--- config.mk ---
export PLATFORM = asap7
export DESIGN_NAME = id_ex_stage
export DESIGN_NICKNAME = d
export VERILOG_FILES = /design/src/rtl/id_ex_stage_pkg.sv /design/src/rtl/id_ex_stage_fwd_mux.sv /design/src/rtl/id_ex_stage.sv
export SDC_FILE = /design/constraint.sdc
export NUM_CORES = 1
export LEC_CHECK = 0
export BUFFER_PORTS_ARGS = -buffer_cell BUFx2_ASAP7_75t_R
export CAP_MARGIN = 15
export CELL_PAD_IN_SITES_DETAIL_PLACEMENT = 0
export CELL_PAD_IN_SITES_GLOBAL_PLACEMENT = 1
export CORE_MARGIN = 0.5
export CORE_UTILIZATION = 35
export CORNER = TC
export DETAILED_ROUTE_END_ITERATION = 8
export HOLD_SLACK_MARGIN = 15.0
export PLACE_DENSITY_LB_ADDON = 0.1
export SYNTH_ARGS = -nofsm -noshare
export SYNTH_HDL_FRONTEND = slang
export SYNTH_SLANG_ARGS = --single-unit
--- constraint.sdc ---
# times in ps, capacitances in fF
create_clock -name clk -period 380 [get_ports clk]
set_input_delay 95 -clock clk [delete_from_list [all_inputs] [get_ports clk]]
set_output_delay 95 -clock clk [all_outputs]
set_load 5 [all_outputs]
--- src/rtl/id_ex_stage_pkg.sv ---
// id_ex_stage_pkg: writeback source encodings shared with the register-file writeback mux and the MEM stage
package id_ex_stage_pkg;
  localparam logic [1:0] WB_PC4  = 2'b00;
  localparam logic [1:0] WB_ALU  = 2'b01;
  localparam logic [1:0] WB_DRAM = 2'b10;
  localparam logic [1:0] WB_SEXT = 2'b11;
endpackage

--- src/rtl/id_ex_stage_fwd_mux.sv ---
// fwd_mux: priority operand selector x0 > EX > MEM > WB > register file
module fwd_mux (
  input  logic [4:0]  rs,
  input  logic [31:0] rf_data,
  input  logic        ex_fwd,
  input  logic [4:0]  ex_rd,
  input  logic [31:0] ex_data,
  input  logic        mem_we,
  input  logic [4:0]  mem_rd,
  input  logic [31:0] mem_data,
  input  logic        wb_we,
  input  logic [4:0]  wb_rd,
  input  logic [31:0] wb_data,
  output logic [31:0] data
);
  assign data = (rs == 5'd0)               ? 32'd0 :
                (ex_fwd && ex_rd == rs)    ? ex_data :
                (mem_we && mem_rd == rs)   ? mem_data :
                (wb_we && wb_rd == rs)     ? wb_data : rf_data;
endmodule

--- src/rtl/id_ex_stage.sv ---
// id_ex_stage: operand forwarding, load-use stall, flush and the ID/EX pipeline register
module id_ex_stage
  import id_ex_stage_pkg::*;
#(
  parameter int CTRL_W = 16,
  parameter int CNT_W  = 32
) (
  input  logic              clk,
  input  logic              rst,
  input  logic              id_valid,
  input  logic [31:0]       id_pc,
  input  logic [31:0]       id_ext,
  input  logic [CTRL_W-1:0] id_ctrl,
  input  logic [4:0]        id_rs1,
  input  logic [4:0]        id_rs2,
  input  logic [1:0]        id_use,
  input  logic [4:0]        id_rd,
  input  logic              id_we,
  input  logic [1:0]        id_wb_sel,
  input  logic [31:0]       id_rd1,
  input  logic [31:0]       id_rd2,
  input  logic [31:0]       ex_alu_result,
  input  logic [4:0]        mem_rd,
  input  logic              mem_we,
  input  logic [31:0]       mem_fwd_data,
  input  logic [4:0]        wb_rd,
  input  logic              wb_we,
  input  logic [31:0]       wb_data,
  input  logic              ex_flush,
  output logic              stall,
  output logic              ex_valid,
  output logic [31:0]       ex_pc,
  output logic [31:0]       ex_pc4,
  output logic [31:0]       ex_ext,
  output logic [CTRL_W-1:0] ex_ctrl,
  output logic [4:0]        ex_rd,
  output logic              ex_we,
  output logic [1:0]        ex_wb_sel,
  output logic [31:0]       ex_op1,
  output logic [31:0]       ex_op2,
  output logic [CNT_W-1:0]  stall_cnt,
  output logic [CNT_W-1:0]  flush_cnt
);
  logic        ex_fwd;
  logic [31:0] op1, op2;
  // Only ALU producers forward from EX; loads must wait a cycle and arrive via MEM
  assign ex_fwd = ex_valid && ex_we && ex_wb_sel == WB_ALU;
  assign stall = ex_valid && ex_we && ex_rd != 5'd0 && ex_wb_sel == WB_DRAM && id_valid &&
                 ((id_use[0] && id_rs1 == ex_rd) || (id_use[1] && id_rs2 == ex_rd));
  fwd_mux u_fwd1 (
    .rs(id_rs1), .rf_data(id_rd1), .ex_fwd(ex_fwd), .ex_rd(ex_rd), .ex_data(ex_alu_result),
    .mem_we(mem_we), .mem_rd(mem_rd), .mem_data(mem_fwd_data),
    .wb_we(wb_we), .wb_rd(wb_rd), .wb_data(wb_data), .data(op1)
  );
  fwd_mux u_fwd2 (
    .rs(id_rs2), .rf_data(id_rd2), .ex_fwd(ex_fwd), .ex_rd(ex_rd), .ex_data(ex_alu_result),
    .mem_we(mem_we), .mem_rd(mem_rd), .mem_data(mem_fwd_data),
    .wb_we(wb_we), .wb_rd(wb_rd), .wb_data(wb_data), .data(op2)
  );
  always_ff @(posedge clk) begin
    if (rst) begin
      ex_valid  <= 1'b0;
      ex_pc     <= '0;
      ex_pc4    <= '0;
      ex_ext    <= '0;
      ex_ctrl   <= '0;
      ex_rd     <= '0;
      ex_we     <= 1'b0;
      ex_wb_sel <= '0;
      ex_op1    <= '0;
      ex_op2    <= '0;
      stall_cnt <= '0;
      flush_cnt <= '0;
    end else begin
      if (ex_flush || stall) begin
        ex_valid  <= 1'b0;
        ex_pc     <= '0;
        ex_pc4    <= '0;
        ex_ext    <= '0;
        ex_ctrl   <= '0;
        ex_rd     <= '0;
        ex_we     <= 1'b0;
        ex_wb_sel <= WB_PC4;
        ex_op1    <= '0;
        ex_op2    <= '0;
      end else begin
        ex_valid  <= id_valid;
        ex_pc     <= id_pc;
        ex_pc4    <= id_pc + 32'd4;
        ex_ext    <= id_ext;
        ex_ctrl   <= id_ctrl;
        ex_rd     <= id_rd;
        ex_we     <= id_we && id_valid;
        ex_wb_sel <= id_wb_sel;
        ex_op1    <= op1;
        ex_op2    <= op2;
      end
      stall_cnt <= stall_cnt + CNT_W'(stall && !ex_flush);
      flush_cnt <= flush_cnt + CNT_W'(ex_flush && id_valid);
    end
  end
endmodule

--- asap7_excerpts/config.mk ---
# Excerpt of asap7/config.mk
# The design's config.mk overrides what is set with ?=.
export DONT_USE_CELLS          = *x1p*_ASAP7* *xp*_ASAP7*
export DONT_USE_CELLS          += SDF* ICG*
export IO_PLACER_H             ?= M4
export IO_PLACER_V             ?= M5
export PLACE_DENSITY ?= 0.60
export MIN_ROUTING_LAYER       ?= M2
export MIN_CLK_ROUTING_LAYER   ?= M4
export MAX_ROUTING_LAYER       ?= M7
--- asap7_excerpts/tech.lef ---
# Excerpt of asap7/lef/asap7_tech_1x_201209.lef
LAYER M2
  TYPE ROUTING ;
  DIRECTION HORIZONTAL ;
  WIDTH 0.018 ;
  PITCH 0.045 0.036 ;
END M2
LAYER M3
  TYPE ROUTING ;
  DIRECTION VERTICAL ;
  PITCH 0.036 ;
  WIDTH 0.018 ;
END M3
LAYER M4
  TYPE ROUTING ;
  DIRECTION HORIZONTAL ;
  PITCH 0.048 ;
  WIDTH 0.024 ;
END M4
LAYER M5
  TYPE ROUTING ;
  DIRECTION VERTICAL ;
  PITCH 0.048 ;
  WIDTH 0.024 ;
END M5
LAYER M6
  TYPE ROUTING ;
  DIRECTION HORIZONTAL ;
  PITCH 0.064 ;
  WIDTH 0.032 ;
END M6
LAYER M7
  TYPE ROUTING ;
  DIRECTION VERTICAL ;
  PITCH 0.064 ;
  WIDTH 0.032 ;
  TYPE ROUTING ;
  DIRECTION VERTICAL ;
END M7
# Excerpt of asap7/lef/asap7sc7p5t_28_R_1x_220121a.lef
SITE asap7sc7p5t
  CLASS CORE ;
  SIZE 0.054 BY 0.270 ;
END asap7sc7p5t
--- asap7_excerpts/setRC.tcl ---
# Excerpt of asap7/setRC.tcl
# Resistance in kohm and capacitance in fF, per um of wire. Final timing uses extracted values instead.
set_layer_rc -layer M2 -resistance 4.62311E-02 -capacitance 1.84542E-01
set_layer_rc -layer M3 -resistance 3.63251E-02 -capacitance 1.53955E-01
set_layer_rc -layer M4 -resistance 2.03083E-02 -capacitance 1.89434E-01
set_layer_rc -layer M5 -resistance 1.93005E-02 -capacitance 1.71593E-01
set_layer_rc -layer M6 -resistance 1.18619E-02 -capacitance 1.76146E-01
set_layer_rc -layer M7 -resistance 1.25311E-02 -capacitance 1.47030E-01
set_wire_rc -signal -resistance 3.23151E-02 -capacitance 1.73323E-01
set_wire_rc -clock -resistance 5.13971E-02 -capacitance 1.44549E-01
--- asap7_excerpts/cells.lib ---
/* An excerpt, not the whole library; the values are those that the flow read. Cells: for some kinds
   of gate, the type with the most instances after synthesis of the first run. Some cells of the
   worst setup path after layout of the first run are included. Delay tables are given for some arcs
   of that path. Further tables are examples, with their first few index points only. All files have
   the units and conditions of the first. Other cells, attributes and tables are omitted. */
/* asap7/lib/NLDM/asap7sc7p5t_INVBUF_RVT_TT_nldm_220122.lib.gz */
library (asap7sc7p5t_INVBUF_RVT_TT_nldm_211120) {
  delay_model : table_lookup;
  capacitive_load_unit (1,ff);
  leakage_power_unit : "1pW";
  time_unit : "1ps";
  voltage_unit : "1V";
  nom_temperature : 25;
  nom_voltage : 0.7;
  operating_conditions (PVT_0P7V_25C) {
    process : 1;
    temperature : 25;
    voltage : 0.7;
  }
  lu_table_template (delay_template_7x7_x1) {
    variable_1 : input_net_transition;
    variable_2 : total_output_net_capacitance;
  }
  cell (BUFx2_ASAP7_75t_R) {
    area : 0.0729;
    leakage_power () {
      value : 136.426;
    }
    pin (Y) {
      direction : output;
      function : "A";
      max_capacitance : 92.16;
    }
    pin (A) {
      direction : input;
      capacitance : 0.534279;
    }
  }
  cell (BUFx3_ASAP7_75t_R) {
    area : 0.08748;
    pin (Y) {
      direction : output;
      function : "A";
      max_capacitance : 92.16;
      timing () {
        related_pin : "A";
        timing_sense : positive_unate;
        timing_type : combinational;
        cell_fall (delay_template_7x7_x1) {
          index_1 ("5, 10, 20, 40, 80, 160, 320");
          index_2 ("1.44, 2.88, 5.76, 11.52, 23.04, 46.08, 92.16");
          values ( \
            "16.6395, 18.8667, 22.6254, 29.2754, 41.9648, 67.0208, 116.975", \
            "18.3329, 20.5664, 24.3236, 30.9962, 43.6936, 68.7655, 118.733", \
            "22.0225, 24.2364, 27.9728, 34.4761, 47.1618, 72.2073, 122.171", \
            "28.2286, 30.5576, 34.4179, 41.1153, 53.6814, 78.6843, 128.637", \
            "36.802, 39.3076, 43.3931, 50.3196, 63.009, 88.0221, 137.98", \
            "48.5232, 51.374, 55.7983, 62.9923, 75.8811, 100.929, 150.946", \
            "64.3952, 67.6884, 72.6856, 80.5673, 93.6845, 118.575, 168.232" \
          );
        }
      }
    }
    pin (A) {
      direction : input;
      capacitance : 0.62959;
    }
  }
  cell (INVx1_ASAP7_75t_R) {
    area : 0.04374;
    leakage_power () {
      value : 51.1588;
    }
    pin (Y) {
      direction : output;
      function : "!A";
      max_capacitance : 46.08;
    }
    pin (A) {
      direction : input;
      capacitance : 0.619928;
    }
  }
  cell (INVx2_ASAP7_75t_R) {
    area : 0.05832;
    pin (Y) {
      direction : output;
      function : "!A";
      max_capacitance : 92.16;
      timing () {
        related_pin : "A";
        timing_sense : negative_unate;
        timing_type : combinational;
        cell_rise (delay_template_7x7_x1) {
          index_1 ("5, 10, 20, 40, 80, 160, 320");
          index_2 ("1.44, 2.88, 5.76, 11.52, 23.04, 46.08, 92.16");
          values ( \
            "6.49347, 9.41474, 15.2047, 26.5584, 49.3146, 94.8683, 185.85", \
            "8.27935, 11.1874, 16.9408, 28.3718, 51.0889, 96.5722, 187.521", \
            "11.0707, 14.8192, 20.7805, 32.1129, 54.7735, 100.292, 191.147", \
            "14.8689, 20.0835, 27.8112, 39.6002, 62.1793, 107.58, 198.812", \
            "20.0249, 27.2426, 38.1003, 53.869, 77.4781, 122.866, 213.88", \
            "27.0267, 36.9854, 52.263, 74.0819, 105.708, 153.744, 243.782", \
            "36.7686, 50.5268, 71.2707, 101.886, 145.512, 209.626, 305.512" \
          );
        }
      }
    }
    pin (A) {
      direction : input;
      capacitance : 1.19281;
    }
  }
}
/* asap7/lib/NLDM/asap7sc7p5t_SEQ_RVT_TT_nldm_220123.lib */
library (asap7sc7p5t_SEQ_RVT_TT_nldm_220123) {
  lu_table_template (delay_template_7x7) {
    variable_1 : input_net_transition;
    variable_2 : total_output_net_capacitance;
  }
  power_lut_template (passive_power_template_7x1) {
    variable_1 : input_transition_time;
  }
  cell (DFFHQNx1_ASAP7_75t_R) {
    area : 0.2916;
    leakage_power () {
      value : 229.737;
    }
    pin (QN) {
      direction : output;
      function : "IQN";
      max_capacitance : 46.08;
      timing () {
        related_pin : "CLK";
        timing_sense : non_unate;
        timing_type : rising_edge;
        cell_fall (delay_template_7x7) {
          index_1 ("5, 10, 20, 40, 80, 160, 320");
          index_2 ("0.72, 1.44, 2.88, 5.76, 11.52, 23.04, 46.08");
          values ( \
            "45.3965, 50.6291, 58.9449, 71.3712, 92.0028, 130.155, 205.035", \
            "47.1353, 52.3665, 60.6831, 73.1098, 93.7363, 131.906, 206.78", \
            "50.4067, 55.6394, 63.9543, 76.3841, 97.0178, 135.181, 210.049", \
            "56.0443, 61.2689, 69.5821, 82.014, 102.663, 140.816, 215.688", \
            "63.7522, 69.0054, 77.3232, 89.7627, 110.403, 148.556, 223.446", \
            "74.2208, 79.4393, 87.7537, 100.194, 120.85, 159.017, 233.905", \
            "88.24, 93.4425, 101.744, 114.199, 134.848, 173.039, 247.907" \
          );
        }
      }
    }
    pin (CLK) {
      direction : input;
      capacitance : 0.474736;
      internal_power () {
        when : "(!D * !QN)";
        fall_power (passive_power_template_7x1) {
          index_1 ("5, 10, 20");
          values ( \
            "0.573837, 0.570405, 0.564506" \
          );
        }
      }
    }
    pin (D) {
      direction : input;
      capacitance : 0.558822;
    }
    ff (IQN,IQNN) {
      clocked_on : "CLK";
      next_state : "!D";
    }
  }
}
/* asap7/lib/NLDM/asap7sc7p5t_SIMPLE_RVT_TT_nldm_211120.lib.gz */
library (asap7sc7p5t_SIMPLE_RVT_TT_nldm_211120) {
  cell (AND3x1_ASAP7_75t_R) {
    area : 0.08748;
    leakage_power () {
      value : 100.76;
    }
    pin (Y) {
      direction : output;
      function : "(A * B * C)";
      max_capacitance : 46.08;
    }
    pin (A) {
      direction : input;
      capacitance : 0.589755;
    }
    pin (B) {
      direction : input;
      capacitance : 0.553015;
    }
    pin (C) {
      direction : input;
      capacitance : 0.55229;
    }
  }
}
The excerpt's cells in the synthesized netlist of the first run
Cells by type: INVx1 (count 266, total area 11.635 µm²); AND3x1 (count 257, total area 22.482 µm²); DFFHQNx1 (count 247, total area 72.025 µm²); BUFx2 (count 106, total area 7.727 µm²); BUFx3 (count 1, total area 0.087 µm²); types not in the excerpt (24) (count 543, total area 62.402 µm²); all cells (count 1420, total area 176.360 µm²).

Slew, load and delay along the final worst setup path of the first run
Extracted parasitics: loads include the wires, and delays are computed at the effective capacitance, not at the whole load.

Path type: reg2out. Clock arrival at the launching flip-flop: 87.7 ps.

Arc by arc: DFFHQNx1 (arc CLK->QN, transitions rise->fall, input wire delay 0.0 ps, slew at the input 19.9 ps, fanout 3, load capacitance 3.35 fF, cell delay 65.7 ps); BUFx3 (arc A->Y, transitions fall->fall, input wire delay 0.4 ps, slew at the input 39.0 ps, fanout 2, load capacitance 1.35 fF, cell delay 27.8 ps); AO22x2 (arc B2->Y, transitions fall->fall, input wire delay 0.1 ps, slew at the input 8.9 ps, fanout 1, load capacitance 0.97 fF, cell delay 25.2 ps); AOI221x1 (arc C->Y, transitions fall->rise, input wire delay 0.1 ps, slew at the input 9.9 ps, fanout 2, load capacitance 1.38 fF, cell delay 17.7 ps); AND4x1 (arc A->Y, transitions rise->rise, input wire delay 0.2 ps, slew at the input 29.0 ps, fanout 2, load capacitance 1.64 fF, cell delay 37.6 ps); OAI21x1 (arc A2->Y, transitions rise->fall, input wire delay 0.1 ps, slew at the input 22.9 ps, fanout 2, load capacitance 1.95 fF, cell delay 15.5 ps); INVx2 (arc A->Y, transitions fall->rise, input wire delay 0.1 ps, slew at the input 19.0 ps, fanout 2, load capacitance 2.41 fF, cell delay 13.1 ps); BUFx6f (arc A->Y, transitions rise->rise, input wire delay 0.5 ps, slew at the input 15.7 ps, fanout 1, load capacitance 5.95 fF, cell delay 20.2 ps).

Arrival time: 313.5 ps. Data required time: 285.0 ps. Setup slack: -28.5 ps.

==> results of run 1 <==
## final cells by class
class	count	area [um2]	area share, %
multi-input combinational	800	85.2	37.4
sequential	247	72.0	31.7
timing repair buffer	610	47.2	20.8
inverter	266	11.7	5.13
clock buffer	26	6.47	2.85
tap	164	4.78	2.10
clock inverter	1	0.117	0.0513
## flip-flops by register name (all words and copies together), names as in the netlist
| name | count |
|---|---|
| ex_valid | 1 |
| ex_ctrl | 16 |
| ex_ext | 32 |
| ex_pc4 | 30 |
| ex_wb_sel | 2 |
| ex_rd | 5 |
| ex_op1 | 32 |
| flush_cnt | 32 |
| ex_pc | 32 |
| ex_we | 1 |
| ex_op2 | 32 |
| stall_cnt | 32 |
## final timing paths
check	startpoint	end	cells after the start
setup reg to reg	ex_rd[4]	ex_ext[18]	10
hold reg to reg	flush_cnt[3]	flush_cnt[4]	2
hold / removal	id_rd[2]	ex_rd[2]	2
setup / recovery	ex_rd[2]	stall	7
## power breakdown
| part | internal, mW | switching (mW) |
|---|---|---|
| Combinational | 0.146 | 0.147 |
| Sequential | 0.796 | 0.00813 |
| Clock | 0.356 | 0.280 |
## cells by family (layout without fill, tap and decap cells)
| group | Yosys count | after routing | synth area share, % |
|---|---|---|---|
| flip-flops | 247 | 247 | 40.8 |
| buffers and inverters | 373 | 903 | 11.0 |
| AND/OR/NAND/NOR | 477 | 477 | 24.7 |
| XOR/XNOR | 65 | 65 | 5.91 |
| AO/OA/AOI/OAI | 258 | 258 | 17.5 |
## worst max-delay path, delay by kind of cell, from the launching register on
| kind | cells | cell delay, ps |
|---|---|---|
| buffers and inverters | 3 | 61 |
| flip-flops | 1 | 66 |
| AO/OA/AOI/OAI | 3 | 58 |
| AND/OR/NAND/NOR | 1 | 38 |
## stage by stage
step | worst slack (ps) | cells | instance area [um2] | TNS [ps]
CTS | -35.0 | 2114 | 228 | -35.0
floorplan | 0.0891 | 1420 | 176 | 0
global placement | -5.27 | 2081 | 220 | -115
global route | -45.2 | 2114 | 228 | -45.2
detailed placement | -6.97 | 2081 | 220 | -174
finish | -28.5 | 2114 | 228 | -28.5
## cells in the mapped netlist, drive strengths merged, types with 30 or more instances
| library cell | instances | area [um2] |
|---|---|---|
| AO221 | 65 | 9.48 |
| BUF | 107 | 7.81 |
| OA211 | 66 | 7.70 |
| DFFHQN | 247 | 72.0 |
| INV | 266 | 11.6 |
| AND3 | 257 | 22.5 |
| XOR2 | 30 | 4.81 |
| OA21 | 72 | 7.35 |
| OAI21 | 30 | 3.50 |
| XNOR2 | 35 | 5.61 |
| AND2 | 62 | 5.42 |
| OR3 | 41 | 3.59 |
## routing by layer
layer  part of all wire (%)  vias up
M6                        0        0
M5                      8.8        0
M2                       37     7711
M3                       43     1051
M1                        -     5851
M4                       12      377
M7                        0        -
## what timing repair did
item,CTS,global route
gates cloned,0,0
gates resized for setup,8,0
setup buffers,6,0
endpoints found under the setup margin,1,1
pin swaps,7,0
endpoints found under the hold margin,0,0
==> impl_metrics.sql, run 1 <==
INSERT INTO impl_metrics (metric_group, metric, value, unit) VALUES
('drt', 'wl_per_cell', '2.66', 'um'),
('sta', 'timing_max_transition_violations_final', '0', ''),
('drt', 'post_drt_via_cell_ratio', '7.09', ''),
('sta', 'setup_repair_after_global_routing_missed_its_margin', 'yes', ''),
('cts', 'clock_tree_from_tritoncts', 'built', ''),
('global_routing', 'use_m2', '25.0', '%'),
('setup_path', 'worst_ep_required_time', '285', 'ps'),
('cts', 'cts.sinks', '247', ''),
('global_routing', 'top_usage_layer', 'M2', ''),
('cts', 'tritoncts.num_buffers', '16', ''),
('layout', 'layout.core_utilization', '46.0', '%'),
('setup_path', 'critPathKind', 'reg -> out', ''),
('sta', 'finalCriticalPeriod', '408', 'ps'),
('cts', 'htreeDepth', '1', ''),
('global_routing', 'grt_util_m3', '21.8', '%'),
('floorplan', 'fp.dieArea', '550', 'um2'),
('power', 'power.ir.vdd_worst', '3.95', 'mV'),
('sta', 'setup_violations', '1', ''),
('drt', 'drt_iter0_drc', '409', ''),
('setup_path', 'worstSetupEndpointType', 'output port', ''),
('drt', 'dr.pass1.iters', '7', ''),
('synthesis', 'number_of_nets_produced_by_synthesis', '1696', ''),
('global_routing', 'grt_max_degree', '63', ''),
('place', 'place.port_buffers', '525', ''),
('synthesis', 'ys.warnings.count', '1', ''),
('synthesis', 'ys_seq_elements', '247', ''),
('synthesis', 'synth_async_sr_flop_share', '0', '%'),
('floorplan', 'die_height', '23.4', 'um'),
('sta', 'clock.fmax', '2.45', 'GHz'),
('sta', 'postLayoutSetupSlackWorst', '-28.5', 'ps'),
('setup_path', 'worstSetupStartpointType', 'flip-flop', ''),
('setup_path', 'cpMaxStageDelayCell', 'DFFHQNx1_ASAP7_75t_R', ''),
('drt', 'wl_m4', '666', 'um'),
('global_routing', 'first_global_vias', '14249', ''),
('layout', 'layout.cells.most_common', 'BUFx2_ASAP7_75t_R', ''),
('floorplan', 'initial_utilization', '35.6', '%'),
('drt', 'm3WireLength', '2.41', 'mm'),
('drt', 'detailed_route_via_count', '14990', ''),
('synthesis', 'post_synth_inst_count', '1420', ''),
('cts', 'clock_tree.root_cell', 'BUFx8_ASAP7_75t_R', ''),
('floorplan', 'core_area', '495', 'um2'),
('global_routing', 'grt_overflow_total', '0', ''),
('drt', 'finalWirelength', '5.62', 'mm'),
('drt', 'drc', '0', ''),
('setup_path', 'r2r_setup_slk', '16', 'ps'),
('layout', 'leading_cell_types_in_the_layout_fill_and_taps_excluded', 'BUFx2_ASAP7_75t_R (528), INVx1_ASAP7_75t_R (263), AND3x1_ASAP7_75t_R (257)', ''),
('floorplan', 'rows', '82', ''),
('setup_path', 'max_stage_delay', '66', 'ps'),
('flow_run', 'drv_cap', '0', ''),
('sta', 'worst_slew_pin_slew', '113', 'ps'),
('cts', 'clock_insertion_delay_at_the_later_pin_of_the_skew_report', '88', 'ps'),
('floorplan', 'die_w', '23.4', 'um'),
('synthesis', 'syn_avg_cell_area', '0.124', 'um2'),
('global_routing', 'grtUsagem4', '6.02', '%'),
('power', 'power_density', '7620', 'nW/um2'),
('layout', 'area_growth', '29.0', '%'),
('floorplan', 'design.portCount', '526', ''),
('layout', 'fin_nets', '2217', ''),
('power', 'power', '1.73', 'mW'),
('sta', 'whs', '20.9', 'ps'),
('sta', 'final.setup_skew', '9.76', 'ps'),
('setup_path', 'worstPathMaxFanout', '3', ''),
('run_status', 'outcome', 'complete, but fails checks', ''),
('min_path', 'holdCritPathClass', 'in -> reg', ''),
('synthesis', 'ys_types', '29', ''),
('run_status', 'failing_checks', 'negative setup slack', ''),
('synthesis', 'synth.cell_area', '176', 'um2'),
('sta', 'max-slew-margin-rel', '64.7', '%'),
('global_routing', 'global_route_wire_length_before_repair', '8.19', 'mm'),
('layout', 'diodes', '0', ''),
('drt', 'wire_length_on_m2', '2.06', 'mm');
Note: power is estimated with default switching activity, not from simulation.
==> run 2, diff against run 1 <==
--- a/config.mk
+++ b/config.mk
@@ -9,7 +9,6 @@
 export CAP_MARGIN = 15
 export CELL_PAD_IN_SITES_DETAIL_PLACEMENT = 0
 export CELL_PAD_IN_SITES_GLOBAL_PLACEMENT = 1
-export CORE_MARGIN = 0.5
 export CORE_UTILIZATION = 35
 export CORNER = TC
 export DETAILED_ROUTE_END_ITERATION = 8
==> run 2 against run 1 <==
The run still ends with negative setup slack unresolved. First-iteration DRC count fell by 19%. Via count shrank 0.34%. Die area grew 8.7%. Utilization decreased by 0.28 points. Sequential power about the same. Cell count hardly changed. Critical endpoint unchanged. Largest power group unchanged.
==> impl_metrics.sql, run 2 (synthesis results as in run 1) <==
INSERT INTO impl_metrics (metric_group, metric, value, unit) VALUES
('run_status', 'outcome', 'complete, but fails checks', ''),
('run_status', 'failing_checks', 'negative setup slack', ''),
('global_routing', 'grt_max_degree', '65', ''),
('floorplan', 'fp.dieArea', '598', 'um2'),
('sta', 'clock.fmax', '2.42', 'GHz'),
('cts', 'clkTransAtPathRegs', '17', 'ps'),
('global_routing', 'top_usage_layer', 'M2', ''),
('layout', 'post_route_cells_drive_above_1_share', '47.1', '%'),
('layout', 'final-seq-area', '72.0', 'um2'),
('setup_path', 'worst-endpoint-arrival', '317', 'ps'),
('place', 'gpl.final_weighted_congestion', '0.591', ''),
('floorplan', 'initial_utilization', '35.5', '%'),
('place', 'place.port_buffers', '525', ''),
('drt', 'final_antenna_net_count', '0', ''),
('drt', 'drt_iter0_drc', '331', ''),
('power', 'power.clock.fraction', '35.9', '%'),
('power', 'power_report.internal_total', '1.27', 'mW'),
('cts', 'tritoncts.num_buffers', '16', ''),
('global_routing', 'grt_util_m3', '19.8', '%'),
('setup_path', 'cpMaxStageDelayCell', 'DFFHQNx1_ASAP7_75t_R', ''),
('sta', 'postLayoutSetupSlackWorst', '-32.4', 'ps'),
('sta', 'timing_max_transition_violations_final', '0', ''),
('floorplan', 'design.portCount', '526', ''),
('layout', 'multi_input_comb_area', '85.2', 'um2'),
('sta', 'setup_repair_after_global_routing_missed_its_margin', 'yes', ''),
('sta', 'whs', '20.9', 'ps'),
('layout', 'leading_cell_types_in_the_layout_fill_and_taps_excluded', 'BUFx2_ASAP7_75t_R (529), INVx1_ASAP7_75t_R (266), AND3x1_ASAP7_75t_R (257)', ''),
('setup_path', 'worstSetupStartpointType', 'flip-flop', ''),
('drt', 'finalWirelength', '5.73', 'mm'),
('drt', 'drc', '0', ''),
('sta', 'final_hold_violations', '0', ''),
('global_routing', 'global_route_wire_length_before_repair', '8.14', 'mm'),
('setup_path', 'worst_ep_required_time', '285', 'ps'),
('cts', 'clock_tree.root_cell', 'BUFx8_ASAP7_75t_R', ''),
('layout', 'fin_nets', '2215', ''),
('sta', 'setup_violations', '1', ''),
('floorplan', 'die_w', '24.4', 'um'),
('power', 'power.ir.vdd_worst', '3.69', 'mV'),
('cts', 'clock_tree_from_tritoncts', 'built', ''),
('power', 'p_sw', '0.438', 'mW'),
('sta', 'final.setup_skew', '10.6', 'ps'),
('cts', 'htreeDepth', '1', ''),
('floorplan', 'rows', '82', ''),
('layout', 'layout.core_utilization', '45.7', '%'),
('sta', 'finalCriticalPeriod', '412', 'ps'),
('flow_run', 'drv_cap', '0', ''),
('layout', 'area_growth', '28.5', '%'),
('setup_path', 'crit_chain', 'XOR2x2, OA211x2, AND4x1, OAI21x1, INVx1, BUFx3', ''),
('drt', 'wl_per_cell', '2.71', 'um'),
('power', 'power.share.switching', '25.6', '%'),
('setup_path', 'worstSetupEndpointType', 'output port', ''),
('setup_path', 'max_stage_delay', '68', 'ps'),
('layout', 'diodes', '0', ''),
('sta', 'post_route_clock_period_utilization', '109', '%'),
('setup_path', 'worstPathMaxFanout', '4', ''),
('global_routing', 'grt_overflow_total', '0', ''),
('layout', 'fillers', '2697', ''),
('cts', 'cts_buffer_depth', '3', ''),
('floorplan', 'die_height', '24.4', 'um'),
('power', 'power_density', '7550', 'nW/um2'),
('power', 'power_frac_seq', '47.0', '%'),
('global_routing', 'grtUsagem4', '6.21', '%'),
('power', 'total_leakage_power', '212', 'nW'),
('cts', 'cts.sinks', '247', ''),
('layout', 'layout.cells.most_common', 'BUFx2_ASAP7_75t_R', ''),
('setup_path', 'critPathKind', 'reg -> out', ''),
('power', 'comb_power_share', '17.1', '%'),
('sta', 'worst_slew_pin_slew', '177', 'ps'),
('place', 'hpwl', '4.48', 'mm'),
('floorplan', 'core_area', '496', 'um2'),
('drt', 'post_drt_via_cell_ratio', '7.07', ''),
('cts', 'clock_insertion_delay_at_the_later_pin_of_the_skew_report', '88', 'ps'),
('global_routing', 'globalRouteTotalUtil', '11.0', '%'),
('sta', 'max-slew-margin-rel', '44.7', '%'),
('drt', 'dr.pass1.iters', '5', ''),
('global_routing', 'first_global_vias', '13860', ''),
('drt', 'detailed_route_via_count', '14939', ''),
('min_path', 'holdCritPathClass', 'in -> reg', ''),
('global_routing', 'use_m2', '23.1', '%');
==> run 2: cell count changes in the layout (fill, tap and decap cells not counted), moves of 3 or more <==
cell / delta
BUFx4f_ASAP7_75t_R: +3
INVx2_ASAP7_75t_R: -3
BUFx6f_ASAP7_75t_R: -5
INVx1_ASAP7_75t_R: +3
==> run 2: timing repair <==
item,in CTS,in global routing
pin swaps,6,4
endpoints found under the setup margin,1,1
setup buffers,2,2
hold buffers,0,3
resized for setup,3,0
endpoints found under the hold margin,0,3
==> run 2: power groups by stage <==
stage	combinational, mW	sequential [mW]	clock [mW]
floorplan	0.178	0.828	0
global placement	0.292	0.829	0
detailed placement	0.292	0.829	0
CTS	0.293	0.805	0.623
global route	0.305	0.803	0.643
finish	0.293	0.804	0.613
==> run 2: final cells by class <==
class                   instances  share of cell area [%]
multi-input cells             800                    37.6
flip-flops and latches        247                    31.8
repair buffers                608                    20.6
inverters                     266                    5.13
clock buffers                  25                    2.66
well taps                     164                    2.11
clock inverters                 3                   0.129
==> run 2: worst paths after layout <==
path	from	endpoint	slack (ps)	depth (start not counted)
worst max-delay path	ex_rd[1]	stall	-32	6
worst min-delay path	id_ext[27]	ex_ext[27]	21	2
worst max register to register	flush_cnt[8]	flush_cnt[31]	21	6
worst min register to register	flush_cnt[31]	flush_cnt[31]	69	2
==> run 2: layer usage <==
layer	share of wire [%]	wire length, um
M2	36	2070
M3	41	2370
M4	13	764
M5	9.2	526
M6	0	0
M7	0	0
==> run 2: metrics by stage <==
stage | power, mW | cell area (um2) | TNS, ps | setup WS (ps) | std cells
3_3_place_gp | 1.12 | 220 | -114 | -6.57 | 2078
2_1_floorplan | 1.01 | 176 | 0 | 0.0891 | 1420
3_5_place_dp | 1.12 | 220 | -243 | -7.34 | 2078
5_1_grt | 1.75 | 227 | -47.7 | -47.7 | 2113
4_1_cts | 1.72 | 226 | -38.9 | -38.9 | 2108
6_report | 1.71 | 227 | -32.4 | -32.4 | 2113
==> run 2: critical path: cells and delay by family, from the launching register on <==
kind,cells,cell delay [ps]
xor gates and xnor gates,1,41
buffers and inverters,2,41
DFF,1,68
and+or+nand+nor,1,36
AOI/OAI and AO/OA,2,44
